**config.mk**
```make
export PLATFORM = ihp-sg13g2
export DESIGN_NAME = rr_priority_arbiter
export DESIGN_NICKNAME = d
export VERILOG_FILES = /design/src/rtl/rr_priority_arbiter.sv
export SDC_FILE = /design/constraint.sdc
export NUM_CORES = 1
export LEC_CHECK = 0
export ABC_AREA = 1
export ABC_CLOCK_PERIOD_IN_PS = 1300
export BUFFER_PORTS_ARGS = -buffer_cell sg13g2_buf_2
export CAP_MARGIN = 20
export CORE_AREA = 18 18 81 84
export CTS_CLUSTER_DIAMETER = 120
export DETAILED_ROUTE_END_ITERATION = 8
export DIE_AREA = 0 0 99 102
export PLACE_DENSITY = 0.75
export SYNTH_ARGS = -nofsm -noshare
export SYNTH_HDL_FRONTEND = slang
export SYNTH_SLANG_ARGS = --single-unit
```
**constraint.sdc**
```tcl
create_clock -name clk -period 1.3 [get_ports clk]
set_input_delay 0.13 -clock clk [delete_from_list [all_inputs] [get_ports clk]]
set_output_delay 0.13 -clock clk [all_outputs]
set_load 0.02 [all_outputs]
```
**src/rtl/rr_priority_arbiter.sv**
```systemverilog
// Four-requester arbiter with selectable fixed-priority or round-robin arbitration.
// The arbiter holds a grant until the owner drops its request or MAX_HOLD cycles have elapsed.
module rr_priority_arbiter #(
  parameter int unsigned MAX_HOLD = 8,
  parameter int unsigned CNT_W    = 8
) (
  input  logic       clk,
  input  logic       rst,
  input  logic [3:0] req,
  input  logic       rr_en,
  output logic [3:0] gnt,
  output logic [1:0] gnt_id,
  output logic       gnt_valid,
  output logic       timeout
);

  typedef enum logic {StIdle, StGrant} state_e;

  localparam logic [CNT_W-1:0] HoldLast = CNT_W'(MAX_HOLD - 1);

  state_e           state_q, state_d;
  logic [3:0]       gnt_q, gnt_d;
  logic [1:0]       gnt_id_q, gnt_id_d;
  logic             gnt_valid_q, gnt_valid_d;
  logic             timeout_q, timeout_d;
  logic [CNT_W-1:0] hold_cnt_q, hold_cnt_d;
  logic [1:0]       last_id_q, last_id_d;
  logic [1:0]       win_id;

  // Scan from lowest to highest priority so that the last hit is the winner.
  always_comb begin
    logic [1:0] idx;
    win_id = 2'd0;
    idx    = 2'd0;
    if (rr_en) begin
      for (int k = 4; k >= 1; k--) begin
        idx = last_id_q + 2'(k);
        if (req[idx]) win_id = idx;
      end
    end else begin
      for (int i = 0; i < 4; i++) begin
        if (req[i]) win_id = 2'(i);
      end
    end
  end

  always_comb begin
    state_d     = state_q;
    gnt_d       = gnt_q;
    gnt_id_d    = gnt_id_q;
    gnt_valid_d = gnt_valid_q;
    hold_cnt_d  = hold_cnt_q;
    last_id_d   = last_id_q;
    timeout_d   = 1'b0;
    unique case (state_q)
      StIdle: begin
        gnt_d       = 4'b0000;
        gnt_id_d    = 2'd0;
        gnt_valid_d = 1'b0;
        if (|req) begin
          state_d     = StGrant;
          gnt_d       = 4'b0001 << win_id;
          gnt_id_d    = win_id;
          gnt_valid_d = 1'b1;
          hold_cnt_d  = '0;
          last_id_d   = win_id;
        end
      end
      StGrant: begin
        if (!req[gnt_id_q] || hold_cnt_q == HoldLast) begin
          state_d     = StIdle;
          gnt_d       = 4'b0000;
          gnt_id_d    = 2'd0;
          gnt_valid_d = 1'b0;
          // An owner that drops on the limit cycle counts as a normal release.
          timeout_d   = req[gnt_id_q];
        end else begin
          hold_cnt_d = hold_cnt_q + 1'b1;
        end
      end
    endcase
  end

  always_ff @(posedge clk) begin
    if (rst) begin
      state_q     <= StIdle;
      gnt_q       <= 4'b0000;
      gnt_id_q    <= 2'd0;
      gnt_valid_q <= 1'b0;
      timeout_q   <= 1'b0;
      hold_cnt_q  <= '0;
      last_id_q   <= 2'd3;
    end else begin
      state_q     <= state_d;
      gnt_q       <= gnt_d;
      gnt_id_q    <= gnt_id_d;
      gnt_valid_q <= gnt_valid_d;
      timeout_q   <= timeout_d;
      hold_cnt_q  <= hold_cnt_d;
      last_id_q   <= last_id_d;
    end
  end

  assign gnt       = gnt_q;
  assign gnt_id    = gnt_id_q;
  assign gnt_valid = gnt_valid_q;
  assign timeout   = timeout_q;

endmodule

```
**ihp-sg13g2_excerpts/config.mk**
```make
# Excerpt of ihp-sg13g2/config.mk
# A value set with ?= is a default, which the design's own settings replace.
export DONT_USE_CELLS += \
sg13g2_lgcp_1 \
sg13g2_sighold \
sg13g2_slgcp_1 \
sg13g2_dfrbp_2
export IO_PLACER_V ?= Metal2
export IO_PLACER_H ?= Metal3
export MIN_ROUTING_LAYER    ?= Metal2
export MAX_ROUTING_LAYER    ?= Metal5
```
**ihp-sg13g2_excerpts/tech.lef**
```lef
# Excerpt of ihp-sg13g2/lef/sg13g2_tech.lef
LAYER Metal2
  TYPE ROUTING ;
  DIRECTION VERTICAL ;
  PITCH 0.48 ;
  WIDTH 0.20 ;
END Metal2
LAYER Metal3
  TYPE ROUTING ;
  DIRECTION HORIZONTAL ;
  PITCH 0.42 ;
  WIDTH 0.20 ;
END Metal3
LAYER Metal4
  TYPE ROUTING ;
  DIRECTION VERTICAL ;
  PITCH 0.48 ;
  WIDTH 0.20 ;
END Metal4
LAYER Metal5
  TYPE ROUTING ;
  DIRECTION HORIZONTAL ;
  PITCH 0.42 ;
  WIDTH 0.20 ;
END Metal5
# Excerpt of ihp-sg13g2/lef/sg13g2_stdcell.lef
SITE CoreSite
  CLASS CORE ;
  SIZE 0.48 BY 3.78 ;
END CoreSite
```
**ihp-sg13g2_excerpts/setRC.tcl**
```tcl
# Excerpt of ihp-sg13g2/setRC.tcl
# kohm/um and pF/um, for estimates until the routed wires are extracted.
set_layer_rc -layer Metal2 -resistance 2.53519E-03 -capacitance 1.69121E-04
set_layer_rc -layer Metal3 -resistance 1.54329E-03 -capacitance 1.82832E-04
set_layer_rc -layer Metal4 -resistance 6.31424E-04 -capacitance 1.66454E-04
set_layer_rc -layer Metal5 -resistance 6.84051E-04 -capacitance 8.57431E-05
set_wire_rc -signal -resistance 2.07259E-03 -capacitance 1.73072E-04
set_wire_rc -clock -resistance 2.48603E-03 -capacitance 1.44812E-04
```
**ihp-sg13g2_excerpts/cells.lib**
```liberty
/* Excerpt of the cell library that the flow read, with its values unchanged. Cells: for some kinds
   of gate, the type with the most total area after synthesis of run 1. Some cells of the worst
   setup path after layout of run 1 are included. Some of that path's arcs have their delay table,
   in full. Further tables are examples, with their first few index points only. Everything else is
   left out. */
/* ihp-sg13g2/lib/sg13g2_stdcell_typ_1p20V_25C.lib */
library (sg13g2_stdcell_typ_1p20V_25C) {
  delay_model : table_lookup;
  capacitive_load_unit (1,pf);
  leakage_power_unit : "1pW";
  time_unit : "1ns";
  voltage_unit : "1V";
  nom_temperature : 25;
  nom_voltage : 1.2;
  operating_conditions (sg13g2_stdcell_typ_1p20V_25C) {
    process : 1;
    temperature : 25;
    voltage : 1.2;
  }
  power_lut_template (POWER_7x7ds1) {
    variable_1 : input_transition_time;
    variable_2 : total_output_net_capacitance;
  }
  lu_table_template (TIMING_DELAY_7x7ds1) {
    variable_1 : input_net_transition;
    variable_2 : total_output_net_capacitance;
  }
  power_lut_template (passive_POWER_7x1ds1) {
    variable_1 : input_transition_time;
  }
  cell (sg13g2_a21oi_1) {
    area : 9.072;
    cell_leakage_power : 114.477;
    pin (Y) {
      direction : "output";
      function : "!((A1*A2)+B1)";
      internal_power () {
        related_pin : "B1";
        rise_power (POWER_7x7ds1) {
          index_1 ("0.0186, 0.0966");
          index_2 ("0.001, 0.0234");
          values ( \
            "0.00220478, 0.00264468", \
            "0.00214634, 0.00240001" \
          );
        }
      }
    }
    pin (A1) {
      direction : "input";
      capacitance : 0.00301392;
      rise_capacitance : 0.00298592;
      fall_capacitance : 0.00304192;
    }
    pin (A2) {
      direction : "input";
      capacitance : 0.00304949;
      rise_capacitance : 0.00309582;
      fall_capacitance : 0.00300316;
    }
    pin (B1) {
      direction : "input";
      capacitance : 0.00287829;
      rise_capacitance : 0.0029488;
      fall_capacitance : 0.00280779;
    }
  }
  cell (sg13g2_buf_1) {
    area : 7.2576;
    pin (X) {
      direction : "output";
      function : "A";
      timing () {
        related_pin : "A";
        timing_sense : positive_unate;
        timing_type : combinational;
        cell_fall (TIMING_DELAY_7x7ds1) {
          index_1 ("0.0186, 0.0966, 0.174, 0.3294, 0.6408, 1.263, 2.5074");
          index_2 ("0.001, 0.0234, 0.039, 0.0648, 0.108, 0.18, 0.3");
          values ( \
            "0.0526983, 0.107891, 0.142774, 0.200168, 0.296146, 0.455843, 0.722237", \
            "0.0854813, 0.142136, 0.177085, 0.234525, 0.330515, 0.491617, 0.756459", \
            "0.105421, 0.163464, 0.198522, 0.256115, 0.352066, 0.511884, 0.778005", \
            "0.132725, 0.194589, 0.229552, 0.287209, 0.383192, 0.54323, 0.809102", \
            "0.16867, 0.237272, 0.27227, 0.32979, 0.425438, 0.585066, 0.851331", \
            "0.212305, 0.292907, 0.329177, 0.387075, 0.482603, 0.641712, 0.908017", \
            "0.262584, 0.362418, 0.402889, 0.463657, 0.559591, 0.719389, 0.985341" \
          );
        }
      }
    }
    pin (A) {
      direction : "input";
      capacitance : 0.00226339;
      rise_capacitance : 0.00229273;
      fall_capacitance : 0.00223405;
    }
  }
  cell (sg13g2_dfrbpq_1) {
    area : 48.9888;
    cell_leakage_power : 510.516;
    pin (Q) {
      direction : "output";
      function : "IQ";
    }
    pin (CLK) {
      direction : "input";
      capacitance : 0.00276968;
      rise_capacitance : 0.00296935;
      fall_capacitance : 0.00253673;
      internal_power () {
        rise_power (passive_POWER_7x1ds1) {
          index_1 ("0.0186, 0.0966, 0.174");
          values ( \
            "0.0110468, 0.0106605, 0.0106869" \
          );
        }
      }
    }
    pin (D) {
      direction : "input";
      capacitance : 0.00141962;
      rise_capacitance : 0.00140953;
      fall_capacitance : 0.00142972;
    }
    pin (RESET_B) {
      direction : "input";
      capacitance : 0.00508666;
      rise_capacitance : 0.00509659;
      fall_capacitance : 0.00507838;
    }
    ff (IQ,IQN) {
      clear : "RESET_B'";
      clocked_on : "CLK";
      next_state : "D";
    }
  }
  cell (sg13g2_inv_1) {
    area : 5.4432;
    cell_leakage_power : 63.0032;
    pin (Y) {
      direction : "output";
      function : "!(A)";
    }
    pin (A) {
      direction : "input";
      capacitance : 0.00286745;
      rise_capacitance : 0.0029192;
      fall_capacitance : 0.00281571;
    }
  }
  cell (sg13g2_nand2_1) {
    area : 7.2576;
    cell_leakage_power : 81.2456;
    pin (Y) {
      direction : "output";
      function : "!(A*B)";
      timing () {
        related_pin : "A";
        timing_sense : negative_unate;
        timing_type : combinational;
        cell_fall (TIMING_DELAY_7x7ds1) {
          index_1 ("0.0186, 0.0966, 0.174, 0.3294, 0.6408, 1.263, 2.5074");
          index_2 ("0.001, 0.0234, 0.039, 0.0648, 0.108, 0.18, 0.3");
          values ( \
            "0.0301493, 0.124142, 0.187883, 0.29313, 0.469409, 0.762919, 1.25192", \
            "0.0529312, 0.165599, 0.230177, 0.335584, 0.511926, 0.805905, 1.2946", \
            "0.0657727, 0.201198, 0.27019, 0.377409, 0.55381, 0.84744, 1.33675", \
            "0.083334, 0.257155, 0.338092, 0.455491, 0.636576, 0.930417, 1.41947", \
            "0.108238, 0.339725, 0.442995, 0.58445, 0.789091, 1.09727, 1.58804", \
            "0.142924, 0.458353, 0.594399, 0.778627, 1.03151, 1.38982, 1.91688", \
            "0.191579, 0.617376, 0.80621, 1.05328, 1.38733, 1.84044, 2.47157" \
          );
        }
      }
    }
    pin (A) {
      direction : "input";
      capacitance : 0.00288593;
      rise_capacitance : 0.00292764;
      fall_capacitance : 0.00284422;
    }
    pin (B) {
      direction : "input";
      capacitance : 0.00297812;
      rise_capacitance : 0.00309603;
      fall_capacitance : 0.0028602;
    }
  }
  cell (sg13g2_nor2_1) {
    area : 7.2576;
    cell_leakage_power : 82.9235;
    pin (Y) {
      direction : "output";
      function : "!(A+B)";
    }
    pin (A) {
      direction : "input";
      capacitance : 0.00304068;
      rise_capacitance : 0.00301218;
      fall_capacitance : 0.00306918;
    }
    pin (B) {
      direction : "input";
      capacitance : 0.00291906;
      rise_capacitance : 0.00299277;
      fall_capacitance : 0.00284534;
    }
  }
}
```
Word level (Yosys, flattened, before mapping) --
Index checks and enable logic that the tools add are counted.
Word-level totals: register bits 19, latch bits 0, RAM bits 0, bits in read-only memories 0, bits of input ports 7, output and inout bits 8, word-level logic and storage cells 61, memories kept 0
Operators by class: add/subtract/negate cells 4, multiply operators 0, divide/modulo/power cells 0, $lt $le $gt $ge 5, equal/unequal tests 4, shift operators 1, mux-type cells 32, bitwise gates (word level) 2, reductions and logical operators 6
Operators by type and width (number):
- 2-to-1 mux 2 bit | 9
- 2-to-1 mux 8 bit | 2
- case mux 8 bit (2 select lines) | 1
- less-than comparator 2 x 3 -> 1 bit (second input constant) | 5
- binary-select mux 1 bit (select 2 bit) | 5
- 2-to-1 mux 1 bit | 9
- adder 8 x 1 -> 8 bit (second input constant) | 1
- == test 8 x 3 -> 1 bit (second input constant) | 1
- 2-to-1 mux 4 bit | 2
- case mux 4 bit (2 select lines) | 1
- adder 2 bit (second input constant) | 2
- inequality test 2 bit (second input constant) | 2
- case mux 1 bit (2 select lines) | 2
- case mux 2 bit (2 select lines) | 1
- AND reduction 2 bit | 2
- OR reduction 4 bit | 1
- left shift 1 x 2 -> 4 bit (first input constant) | 1
- OR reduction 3 bit | 1
- adder 2 x 1 -> 2 bit (second input constant) | 1
- inequality test 2 x 1 -> 1 bit (second input constant) | 1
- NOT 1 bit | 2
- zero test 1 bit | 1
- logical OR 1 bit | 1

Logic depth before layout (Yosys ltp) --
Gate-level depths: netlist of run 1.
word-level depth 10, depth in mapped cells 10, depth with buffers taken out 10

Worst setup path after synthesis of run 1 --
Ideal clock, no wire load.
path kind reg2reg, from reg hold_cnt_q[0], to reg hold_cnt_q[6], setup time 0.124 ns, arrival time 0.923 ns, data required time 1.176 ns, slack 0.254 ns, cell stages (with the launch flop) 10, path buffers 0, period minus slack after synthesis 1.046 ns, cells stage by stage dfrbpq_1 -> nand3_1 -> inv_2 -> nand3_1 -> nand2_1 -> nor2_2 -> nor2_2 -> nor2_1 -> a21oi_1 -> nor2_1
Between the ends: word-level cells in the longest chain between the ends 4, elaborated cells between the ends (all ways) 7, those cells by class add/sub (1); eq/ne (2); mux (2); reduce/logical (2)
Ends and longest elaborated chain:
- start, declared | RTL line 26 | logic [CNT_W-1:0] hold_cnt_q, hold_cnt_d;
- start signal, assigned | RTL line 99 | hold_cnt_q <= hold_cnt_d;
- branches (longest 4 deep; another with adder 8 x 1 -> 8 bit)
Parallel ways; which one is timed is not known. The select of a mux whose other input is x is not followed. A chain may end at the register's enable or synchronous reset.

Final worst setup path of run 1 --
Ends and elaborated chain as after synthesis.

The excerpt's cells in the synthesized netlist of run 1 --
Cells by type:
- dfrbpq_1 | number 19, area 930.8 um^2
- a21oi_1 | number 20, area 181.4 um^2
- nand2_1 | number 25, area 181.4 um^2
- nor2_1 | number 17, area 123.4 um^2
- inv_1 | number 20, area 108.9 um^2
- buf_1 | number 1, area 7.3 um^2
- other types (15) | number 34, area 339.2 um^2
- all cells | number 136, area 1872.4 um^2

Slew, load and delay along the final worst setup path of run 1 --
Extracted parasitics: loads include the wires, and delays are computed at the effective capacitance, not at the whole load.
Start of the path: path kind reg2reg, clock arrival at the launching flip-flop 0.1870 ns
Arcs:
- dfrbpq_1 | pins CLK->Q, transitions rise->rise, wire delay to the input 0.0000 ns, input slew 0.0560 ns, load capacitance 0.0224 pF, cell delay 0.2367 ns
- nand3_1 | pins B->Y, transitions rise->fall, wire delay to the input 0.0002 ns, input slew 0.0977 ns, load capacitance 0.0093 pF, cell delay 0.1328 ns
- buf_1 | pins A->X, transitions fall->fall, wire delay to the input 0.0001 ns, input slew 0.1025 ns, load capacitance 0.0172 pF, cell delay 0.1279 ns
- nor3_2 | pins B->Y, transitions fall->rise, wire delay to the input 0.0002 ns, input slew 0.0627 ns, load capacitance 0.0182 pF, cell delay 0.1564 ns
- nand2_1 | pins A->Y, transitions rise->fall, wire delay to the input 0.0003 ns, input slew 0.1459 ns, load capacitance 0.0071 pF, cell delay 0.0959 ns
- nand2b_1 | pins B->Y, transitions fall->rise, wire delay to the input 0.0000 ns, input slew 0.0736 ns, load capacitance 0.0037 pF, cell delay 0.0538 ns
- nand3_1 | pins A->Y, transitions rise->fall, wire delay to the input 0.0000 ns, input slew 0.0399 ns, load capacitance 0.0034 pF, cell delay 0.0657 ns
- nor2_1 | pins B->Y, transitions fall->rise, wire delay to the input 0.0000 ns, input slew 0.0614 ns, load capacitance 0.0036 pF, cell delay 0.0644 ns
- a21oi_1 | pins B1->Y, transitions rise->fall, wire delay to the input 0.0000 ns, input slew 0.0553 ns, load capacitance 0.0050 pF, cell delay 0.0438 ns
- nor2_1 | pins B->Y, transitions fall->rise, wire delay to the input 0.0000 ns, input slew 0.0611 ns, load capacitance 0.0028 pF, cell delay 0.0588 ns
End of the path: arrival time 1.2242 ns, data required time 1.3710 ns, slack 0.1469 ns

==> metrics, run 1 <==
Hold Startpoint rst; worst-path cell chain nand3_1 -> buf_1 -> nor3_2 -> nand2_1 -> nand2b_1 -> nand3_1 -> nor2_1 -> a21oi_1 -> nor2_1; number of tapcells 0; Layout Nets 186; placed cell areas about 0.0021 mm^2; FF-to-FF Start hold_cnt_q[0]; Setup crit end kind flop; grt total ovfl 0; slowest cell delay on critical path roughly 0.24 ns; Rel. slew slack 92.7%; Req. time, crit path 1.37 ns; CTS buffer count 5; RSZ-0062 raised after global routing false; vias post-DR about 900; Worst R2R Setup Slack 0.15 ns; worst hold path class input port to flop; Final min period between 1 and 1.5 ns; die width 99 um; die area 0.0101 mm^2; synthesis warning total 1; routability congestion estimate 0.436; GR Util All Layers 5.05%; Routed Antenna Nets 0; dominant cells by area after synthesis dfrbpq_1 (50%), a21oi_1 (9.7%), nand2_1 (9.7%); clk buf depth 2; count leader, synth nand2_1; hold depth 2; wire per inst around 18 um; dominant cell type by area after synthesis dfrbpq_1; CTS tree done; initial antenna violation count 0; Syn Inst Count 136; Final HPWL DP roughly 2500 um; hold_buf cts 0; Final Max Slew Viols 0; WL final roughly 3200 um; Clock Root Buffer buf_2; critical path class flop to flop; crit path DAT about 1.2 ns; crit path max fanout 5; Buf+Inv Stages, Crit Path 1; share of layout cells above drive strength 1 approximately 14%; FMAX between 800 and 900 MHz; Yosys top cell area share 49.7%; post-route setup TNS 0 ns; first-pass GRT wire length 5490 um; syn_area_per_cell 13.8 um^2; Iter 0 DRT Violations 57; measured slew at the worst slew-check pin 0.184 ns; core area 0.00401 mm^2; vias in the first global route 911; Seq cells post-synth 19; drt drc 0; Port Buffers 14; Worst Clk Skew 0.00465 ns; Reg clk slew, reported paths 0.06 ns; Vert. Die Dim 102 um; CTS Sinks 19; Top delay family on crit path simple AND/OR/NAND/NOR gates; diode count 0; Initial Util 46.7%; Final Instance Area between 0.002 and 0.0025 mm^2; Setup Fix Bufs, Post-CTS 0; Seq/Total Area, Yosys between 40 and 50%; Worst-Skew Late Latency ~0.19 ns; largest net degree at the start of global routing 9; H-tree depth 2; critical path launch point type flop; RR Endpoint hold_cnt_q[6]; Initial DRT Pass Iterations 4; top-level port count 15; Leakage 116 nW; Synth top cells by count nand2_1 (25), a21oi_1 (20), inv_1 (20); synth unique cells 21; post-CTS resize count 0; max-fanout violation count 0; slowest CP cell dfrbpq_1; Rows 17; WHS Endpoint hold_cnt_q[5]; VDD IR max 5750 uV; Pwr Density 534 mW/mm^2; fin crit share 88.7%; setup violators final 0; detailed-route vias per instance 5.18; outcome finished clean; Mapped Area 0.00187 mm^2; post-layout util around 55%; Fin. Hold Viols 0; Synth-to-Final Area Change 18.0%; ys flop type dfrbpq_1; max cap viols 0; FF-to-FF path depth 9
[per-stage QoR]
step / hold WS, ns / setup slack (ns) / cells / power (mW)
final: 0.0991 / 0.147 / 178 / 1.18
after floorplan: 0.191 / 0.254 / 154 / 0.941
after detailed placement: 0.285 / 0.153 / 169 / 0.992
after global routing: 0.0806 / 0.00799 / 178 / 1.25
after CTS: 0.0897 / 0.127 / 175 / 1.19
after global placement: 0.277 / 0.191 / 169 / 0.985
[layout make-up]
class / instances / area [um^2]
Fill cell: 248 / 1800
Sequential cell: 19 / 931
Multi-Input combinational cell: 94 / 811
Timing Repair Buffer: 19 / 163
Tie cell: 19 / 138
Inverter: 21 / 116
Clock buffer: 5 / 45.4
Clock inverter: 1 / 5.44
[cells in the final DEF (no fill, tap or decap)]
cell type,netlist,final
inv_1,20,21
and3_1,1,1
nand2b_1,2,2
nand2_2,1,1
nand2_1,25,25
nor2_1,17,17
dfrbpq_1,19,19
nor3_1,3,3
tiehi,1,19
nor2b_1,2,2
o21ai_1,6,6
nand3b_1,1,1
nor2_2,2,2
buf_1,1,5
a22oi_1,2,2
buf_2,0,19
nand4_1,1,1
nand3_1,8,8
nor4_1,1,1
a21oi_1,20,20
inv_2,1,1
nor3_2,2,2
[metal layers]
| layer | routed length (um) | share of wire [%] | vias to the layer above | track usage [%] |
|---|---|---|---|---|
| Metal5 | 0 | 0 | - | 0 |
| Metal4 | 76 | 2.4 | 0 | 0 |
| Metal3 | 1220 | 38 | 15 | 6.65 |
| Metal2 | 1930 | 60 | 388 | 14.3 |
| Metal1 | - | - | 519 | - |
[report_power, final]
group          total [mW]  internal (mW)  switching (mW)
Combinational       0.141         0.0462          0.0948
Clock               0.200         0.0787           0.121
Sequential          0.840          0.822          0.0186
Total                1.18          0.947           0.234
[state kept, by name (all words and copies together) (netlist names)]
name and count:
gnt 4, gnt_id 2, gnt_valid 1, hold_cnt_q 8, last_id_q 2, state_q 1
timeout 1
[cell families after synthesis]
group	count (synthesis)	share of synthesized area, %
other	1	0.388
buffers and inverters	22	6.59
AOI/OAI and AO/OA	28	13.8
and+or+nand+nor	66	29.6
DFF	19	49.7
[worst reg2reg max path: cells and delay by family, from the launching register on]
family / cells / stage delay [ns]
AO/OA/AOI/OAI: 1 / 0.04
buffers and inverters: 1 / 0.13
flip-flops: 1 / 0.24
AND/OR/NAND/NOR: 7 / 0.63
[worst max path at each step]
stage / from / endpoint / cells after the start
2_1_floorplan: hold_cnt_q[0] / hold_cnt_q[6] / 9
3_3_place_gp: hold_cnt_q[0] / hold_cnt_q[6] / 9
3_5_place_dp: gnt_id[0] / hold_cnt_q[6] / 10
4_1_cts: hold_cnt_q[0] / hold_cnt_q[6] / 9
5_1_grt: hold_cnt_q[0] / hold_cnt_q[6] / 9
6_report: hold_cnt_q[0] / hold_cnt_q[6] / 9
No activity file was read; power rests on OpenSTA's default activity.
==> inputs of run 2 (changes only) <==
--- a/config.mk
+++ b/config.mk
@@ -14,6 +14,7 @@
 export DETAILED_ROUTE_END_ITERATION = 8
 export DIE_AREA = 0 0 99 102
 export PLACE_DENSITY = 0.75
+export SETUP_SLACK_MARGIN = 0.4
 export SYNTH_ARGS = -nofsm -noshare
 export SYNTH_HDL_FRONTEND = slang
 export SYNTH_SLANG_ARGS = --single-unit
==> metrics, run 2 (synthesized netlist as in run 1, its figures left out) <==
outcome finished clean; die width 99 um (unchanged); drt drc 0 (unchanged); worst-path cell chain nand3_1 -> buf_4 -> inv_4 -> nand3_1 -> buf_1 -> nand3_1 -> nand2_2 -> buf_1 -> a21oi_2 -> nor3_2; Rel. slew slack 92.2% (-0.42 points); Setup crit end kind flop; worst hold path class input port to flop; Final min period 1.09 ns (-0.0647 ns); crit path DAT 1.17 ns (-0.05 ns); WHS 0.0954 ns (-0.00372 ns); max cap viols 0 (unchanged); measured slew at the worst slew-check pin 0.195 ns (+0.0104 ns); slowest CP cell dfrbpq_2; Worst Clk Skew 0.0123 ns (+0.00761 ns); Buf+Inv Stages, Crit Path 4 (+3); clk buf depth 2 (unchanged); most flop-heavy register hold_cnt_q; CTS Sinks 19 (unchanged); diode count 0 (unchanged); initial antenna violation count 0 (unchanged); Port Buffers 14 (unchanged); share of layout cells above drive strength 1 26.7% (+13 points); vias post-DR 1020 (+11%); max reg flops 8 (unchanged); top-level port count 15 (unchanged); Vert. Die Dim 102 um (unchanged); final total power 1.26 mW (+6.3%); post-layout util 61.4% (+6.3 points); Rows 17 (unchanged); Fin. Hold Viols 0 (unchanged); Iter 0 DRT Violations 102 (+79%); cell mode on critical path nand3_1; slowest cell delay on critical path 0.20 ns (-0.04 ns); largest net degree at the start of global routing 9 (unchanged); Final HPWL DP 2570 um (+2.0%); die area 0.0101 mm^2 (unchanged); number of tapcells 0 (unchanged); vias in the first global route 989 (+8.6%); Routed Antenna Nets 0 (unchanged); post-route setup TNS 0 ns (unchanged); RSZ-0062 raised after global routing true; fin crit share 83.7% (-5.0 points); Top delay family on crit path simple AND/OR/NAND/NOR gates; Setup crit start hold_cnt_q[0]; detailed-route vias per instance 5.23 (+0.98%); VDD IR max 3060 uV (-47%); FMAX 919 MHz (+5.9%); hold_buf cts 0 (unchanged); critical path launch point type flop; routability congestion estimate 0.436 (unchanged); Worst-Skew Late Latency 0.20 ns (about the same); Initial Util 46.7% (unchanged); Final Max Slew Viols 0 (unchanged); Leakage 108 nW (-7.4%); core area 0.00401 mm^2 (unchanged); critical path class flop to flop; grt total ovfl 0 (unchanged); CTS buffer count 5 (unchanged); Initial DRT Pass Iterations 4 (unchanged); WL final 3650 um (+13%); most frequent cells in the layout inv_1 (20), buf_2 (20), nand2_1 (19), buf_1 (19), tiehi (19); wire per inst 18.7 um (+3.1%); crit path max fanout 5 (unchanged); setup violators final 0 (unchanged); Reg clk slew, reported paths 0.07 ns (about the same); H-tree depth 2 (unchanged); first-pass GRT wire length 5750 um (+4.7%); Fill cells 212 (-15%); GR Util All Layers 5.25% (+0.20 points); Req. time, crit path 1.38 ns (about the same); Clock Root Buffer buf_2; max-fanout violation count 0 (unchanged); Layout Nets 201 (+8.1%); FF-to-FF Start hold_cnt_q[0]; Synth-to-Final Area Change 31.5%; Pwr Density 510 mW/mm^2 (-4.6%); CTS tree done; Hold Startpoint rst
-- run 2: cell count changes in the layout (fill, tap and decap cells not counted), moves of 5 or more --
cell / change
a21oi_1: -7
dfrbpq_1: -5
a21oi_2: +7
nand2_1: -6
dfrbpq_2: +5
nand2_2: +6
buf_1: +14
-- run 2: worst paths after layout --
check / to / cells after the start / slack (ns)
worst max-delay path: hold_cnt_q[1] / 10 / 0.21
worst min-delay path: hold_cnt_q[4] / 2 / 0.1
worst max register to register: hold_cnt_q[1] / 10 / 0.21
worst min register to register: gnt_valid / 2 / 0.30
-- run 2: final cells by class --
cell class	count	area, um^2	share of cell area [%]
Timing Repair Buffer	34	298	12.1
Inverter	21	122	4.94
Clock buffer	7	59.9	2.43
Sequential cell	19	940	38.2
Clock inverter	1	5.44	0.221
Tie cell	19	138	5.60
Multi-Input combinational cell	94	900	36.6
-- run 2: where the power goes --
group | switching [mW] | internal [mW]
logic | 0.116 | 0.0666
registers | 0.0192 | 0.823
clock network | 0.134 | 0.0960
-- run 2: through the flow --
step,setup slack [ns],cells,area (um^2)
finish,0.212,195,2460
detailed placement,0.124,168,2140
CTS,0.267,191,2390
floorplan,0.282,154,2010
global route,0.119,195,2460
global placement,0.189,168,2140
-- run 2: timing repair --
item                                    CTS  global route
setup buffers                            15             4
pin swaps                                 9             7
gates resized for setup                  12            11
endpoints found under the setup margin   18            19
cloned                                    0             0
-- run 2: layer usage --
layer / vias to the layer above / part of all wire (%) / global-route usage [%] / wire length, um
Metal1: 553 / - / - / -
Metal2: 446 / 59 / 14.8 / 2170
Metal3: 21 / 38 / 6.91 / 1370
Metal4: 0 / 3.0 / 0.141 / 110
Metal5: - / 0 / 0 / 0
==> inputs of run 3 (changes only) <==
--- a/config.mk
+++ b/config.mk
@@ -6,7 +6,7 @@
 export NUM_CORES = 1
 export LEC_CHECK = 0
 export ABC_AREA = 1
-export ABC_CLOCK_PERIOD_IN_PS = 1300
+export ABC_CLOCK_PERIOD_IN_PS = 1100
 export BUFFER_PORTS_ARGS = -buffer_cell sg13g2_buf_2
 export CAP_MARGIN = 20
 export CORE_AREA = 18 18 81 84
==> constraint.sdc (replaced) <==
create_clock -name clk -period 1.1 [get_ports clk]
set_input_delay 0.11 -clock clk [delete_from_list [all_inputs] [get_ports clk]]
set_output_delay 0.11 -clock clk [all_outputs]
set_load 0.02 [all_outputs]
==> metrics, run 3 (synthesized netlist as in run 1, its figures left out) <==
largest net degree at the start of global routing 9 (unchanged); grt total ovfl 0 (unchanged); crit path max fanout 7 (+2); crit path DAT 1.28 ns (+0.11 ns); RR Endpoint hold_cnt_q[0]; area occupied by multi-input gates 924 um^2 (+2.6%); Worst Clk Skew 0.0102 ns (-0.00210 ns); Reg clk slew, reported paths 0.07 ns (about the same); worst-path cell chain nand3_1 -> buf_2 -> inv_2 -> nand3_1 -> nand2_2 -> nor2_2 -> buf_1 -> buf_2 -> buf_8 -> o21ai_1 -> a21oi_1; Metal3 WL 1410 um (+2.7%); worst hold path class input port to flop; Synth-to-Final Area Change 35.0%; core area 0.00401 mm^2 (unchanged); Layout Nets 206 (+2.5%); Fill cells 217 (+2.4%); Buf+Inv Stages, Crit Path 5 (+1); VDD IR max 3730 uV (+22%); Pwr Density 593 mW/mm^2 (+16%); drt drc 0 (unchanged); CTS buffer count 5 (unchanged); Iter 0 DRT Violations 76 (-25%); Top delay family on crit path buffers and inverters; post-layout util 63.0% (+1.6 points); critical path class flop to flop; die area 0.0101 mm^2 (unchanged); Leakage 104 nW (-3.6%); Final HPWL DP 2580 um (+0.30%); wire per inst 19.8 um (+5.9%); most frequent cells in the layout buf_2 (24), inv_1 (20), buf_1 (20), tiehi (19), nor2_1 (16); Final Instance Area 0.00253 mm^2 (+2.7%); most flop-heavy register hold_cnt_q; outcome finished, violations left; max-fanout violation count 0 (unchanged); Clock Root Buffer buf_2; detailed-route vias per instance 5.56 (+6.2%); CTS Sinks 19 (unchanged); most common cell after layout, fill and taps aside buf_2; number of tapcells 0 (unchanged); WHS 0.0805 ns (-0.0149 ns); vias post-DR 1111 (+8.9%); Hold Startpoint rst; first-pass GRT wire length 6150 um (+7.0%); diode count 0 (unchanged); initial antenna violation count 0 (unchanged); die width 99 um (unchanged); placed cell areas 0.00216 mm^2 (+1.0%); GR Util All Layers 5.62% (+0.38 points); Seq. cell area 942 um^2 (+0.19%); Routed Antenna Nets 0 (unchanged); measured slew at the worst slew-check pin 0.205 ns (+0.0104 ns); CTS tree done; Layout Cells excl Fill 200 (+2.6%); critical path launch point type flop; Metal2 wire length 2330 um (+7.8%); DR WL Metal4 218 um (+98%); setup violators final 17 (+17); Fin. Hold Viols 0 (unchanged); H-tree depth 2 (unchanged); Vert. Die Dim 102 um (unchanged); placed cell count 170 (+1.2%); Initial Util 46.7% (unchanged); FF-to-FF Start hold_cnt_q[2]; failing checks setup timing; Setup crit end kind flop; slowest CP cell dfrbpq_2; Rel. slew slack 91.8% (-0.41 points); final total power 1.50 mW (+19%); WHS Endpoint hold_cnt_q[6]; FF-to-FF path depth 11 (+1); fin crit share 109% (+26 points); Req. time, crit path 1.18 ns (-0.20 ns); Setup WS post-layout -0.104 ns (-0.315 ns); max reg flops 8 (unchanged); Port Buffers 14 (unchanged); Worst R2R Setup Slack -0.10 ns (-0.32 ns); hold depth 2 (unchanged); vias in the first global route 982 (-0.71%); top-level port count 15 (unchanged); Final Max Slew Viols 0 (unchanged); DR top layer Metal4; CP Depth 11 (+1); Final min period 1.20 ns (+0.115 ns); WL final 3960 um (+8.6%); hold_buf cts 0 (unchanged); max cap viols 0 (unchanged); Initial DRT Pass Iterations 4 (unchanged); routability congestion estimate 0.436 (about the same); Rows 17 (unchanged); slowest cell delay on critical path 0.21 ns (about the same); share of layout cells above drive strength 1 31.5% (+4.8 points); clk buf depth 2 (unchanged); FMAX 831 MHz (-9.6%); RSZ-0062 raised after global routing true; Worst-Skew Late Latency 0.20 ns (about the same)
run 3: changes by cell type in the layout (fill, tap and decap cells not counted), sizes merged:
cell  change
buf       +5
run 3: worst max path at each step:
| stage | startpoint | to |
|---|---|---|
| 2_1_floorplan | hold_cnt_q[1] | hold_cnt_q[6] |
| 3_3_place_gp | hold_cnt_q[1] | hold_cnt_q[1] |
| 3_5_place_dp | hold_cnt_q[1] | hold_cnt_q[1] |
| 4_1_cts | hold_cnt_q[2] | hold_cnt_q[7] |
| 5_1_grt | hold_cnt_q[1] | hold_cnt_q[7] |
| 6_report | hold_cnt_q[2] | hold_cnt_q[0] |
run 3: area by class of cell:
class,instances,area share [%]
clock buffer,7,2.37
timing repair buffer,39,13.5
sequential,19,37.3
inverter,21,4.67
multi-input combinational,94,36.5
clock inverter,1,0.215
tie,19,5.46
run 3: worst reg2reg max path: cells and delay by family, from the launching register on:
| family | cells | stage delay (ns) |
|---|---|---|
| AOI/OAI and AO/OA | 2 | 0.13 |
| buffers and inverters | 5 | 0.39 |
| DFF | 1 | 0.21 |
| and+or+nand+nor | 4 | 0.34 |
run 3: what timing repair did:
| item | CTS | global route |
|---|---|---|
| resized for setup | 18 | 16 |
| setup buffers | 15 | 7 |
| pin swaps | 14 | 10 |
| setup endpoints to repair | 19 | 19 |
run 3: stage by stage:
stage | TNS (ns) | worst slack, ns
6_report | -1.07 | -0.104
2_1_floorplan | 0 | 0.0914
4_1_cts | 0 | 0.0286
3_3_place_gp | 0 | 0.0634
3_5_place_dp | 0 | 0.0240
5_1_grt | -2.22 | -0.170
run 3: power breakdown:
| part | switching (mW) | total [mW] | internal [mW] |
|---|---|---|---|
| combinational | 0.143 | 0.226 | 0.0827 |
| clock | 0.161 | 0.275 | 0.114 |
| sequential | 0.0226 | 0.997 | 0.974 |
run 3: per-layer routing:
| layer | vias to the layer above | GRT usage (%) |
|---|---|---|
| Metal1 | 562 | - |
| Metal2 | 499 | 16.8 |
| Metal3 | 50 | 6.69 |
| Metal4 | 0 | 0.0470 |
| Metal5 | - | 0 |
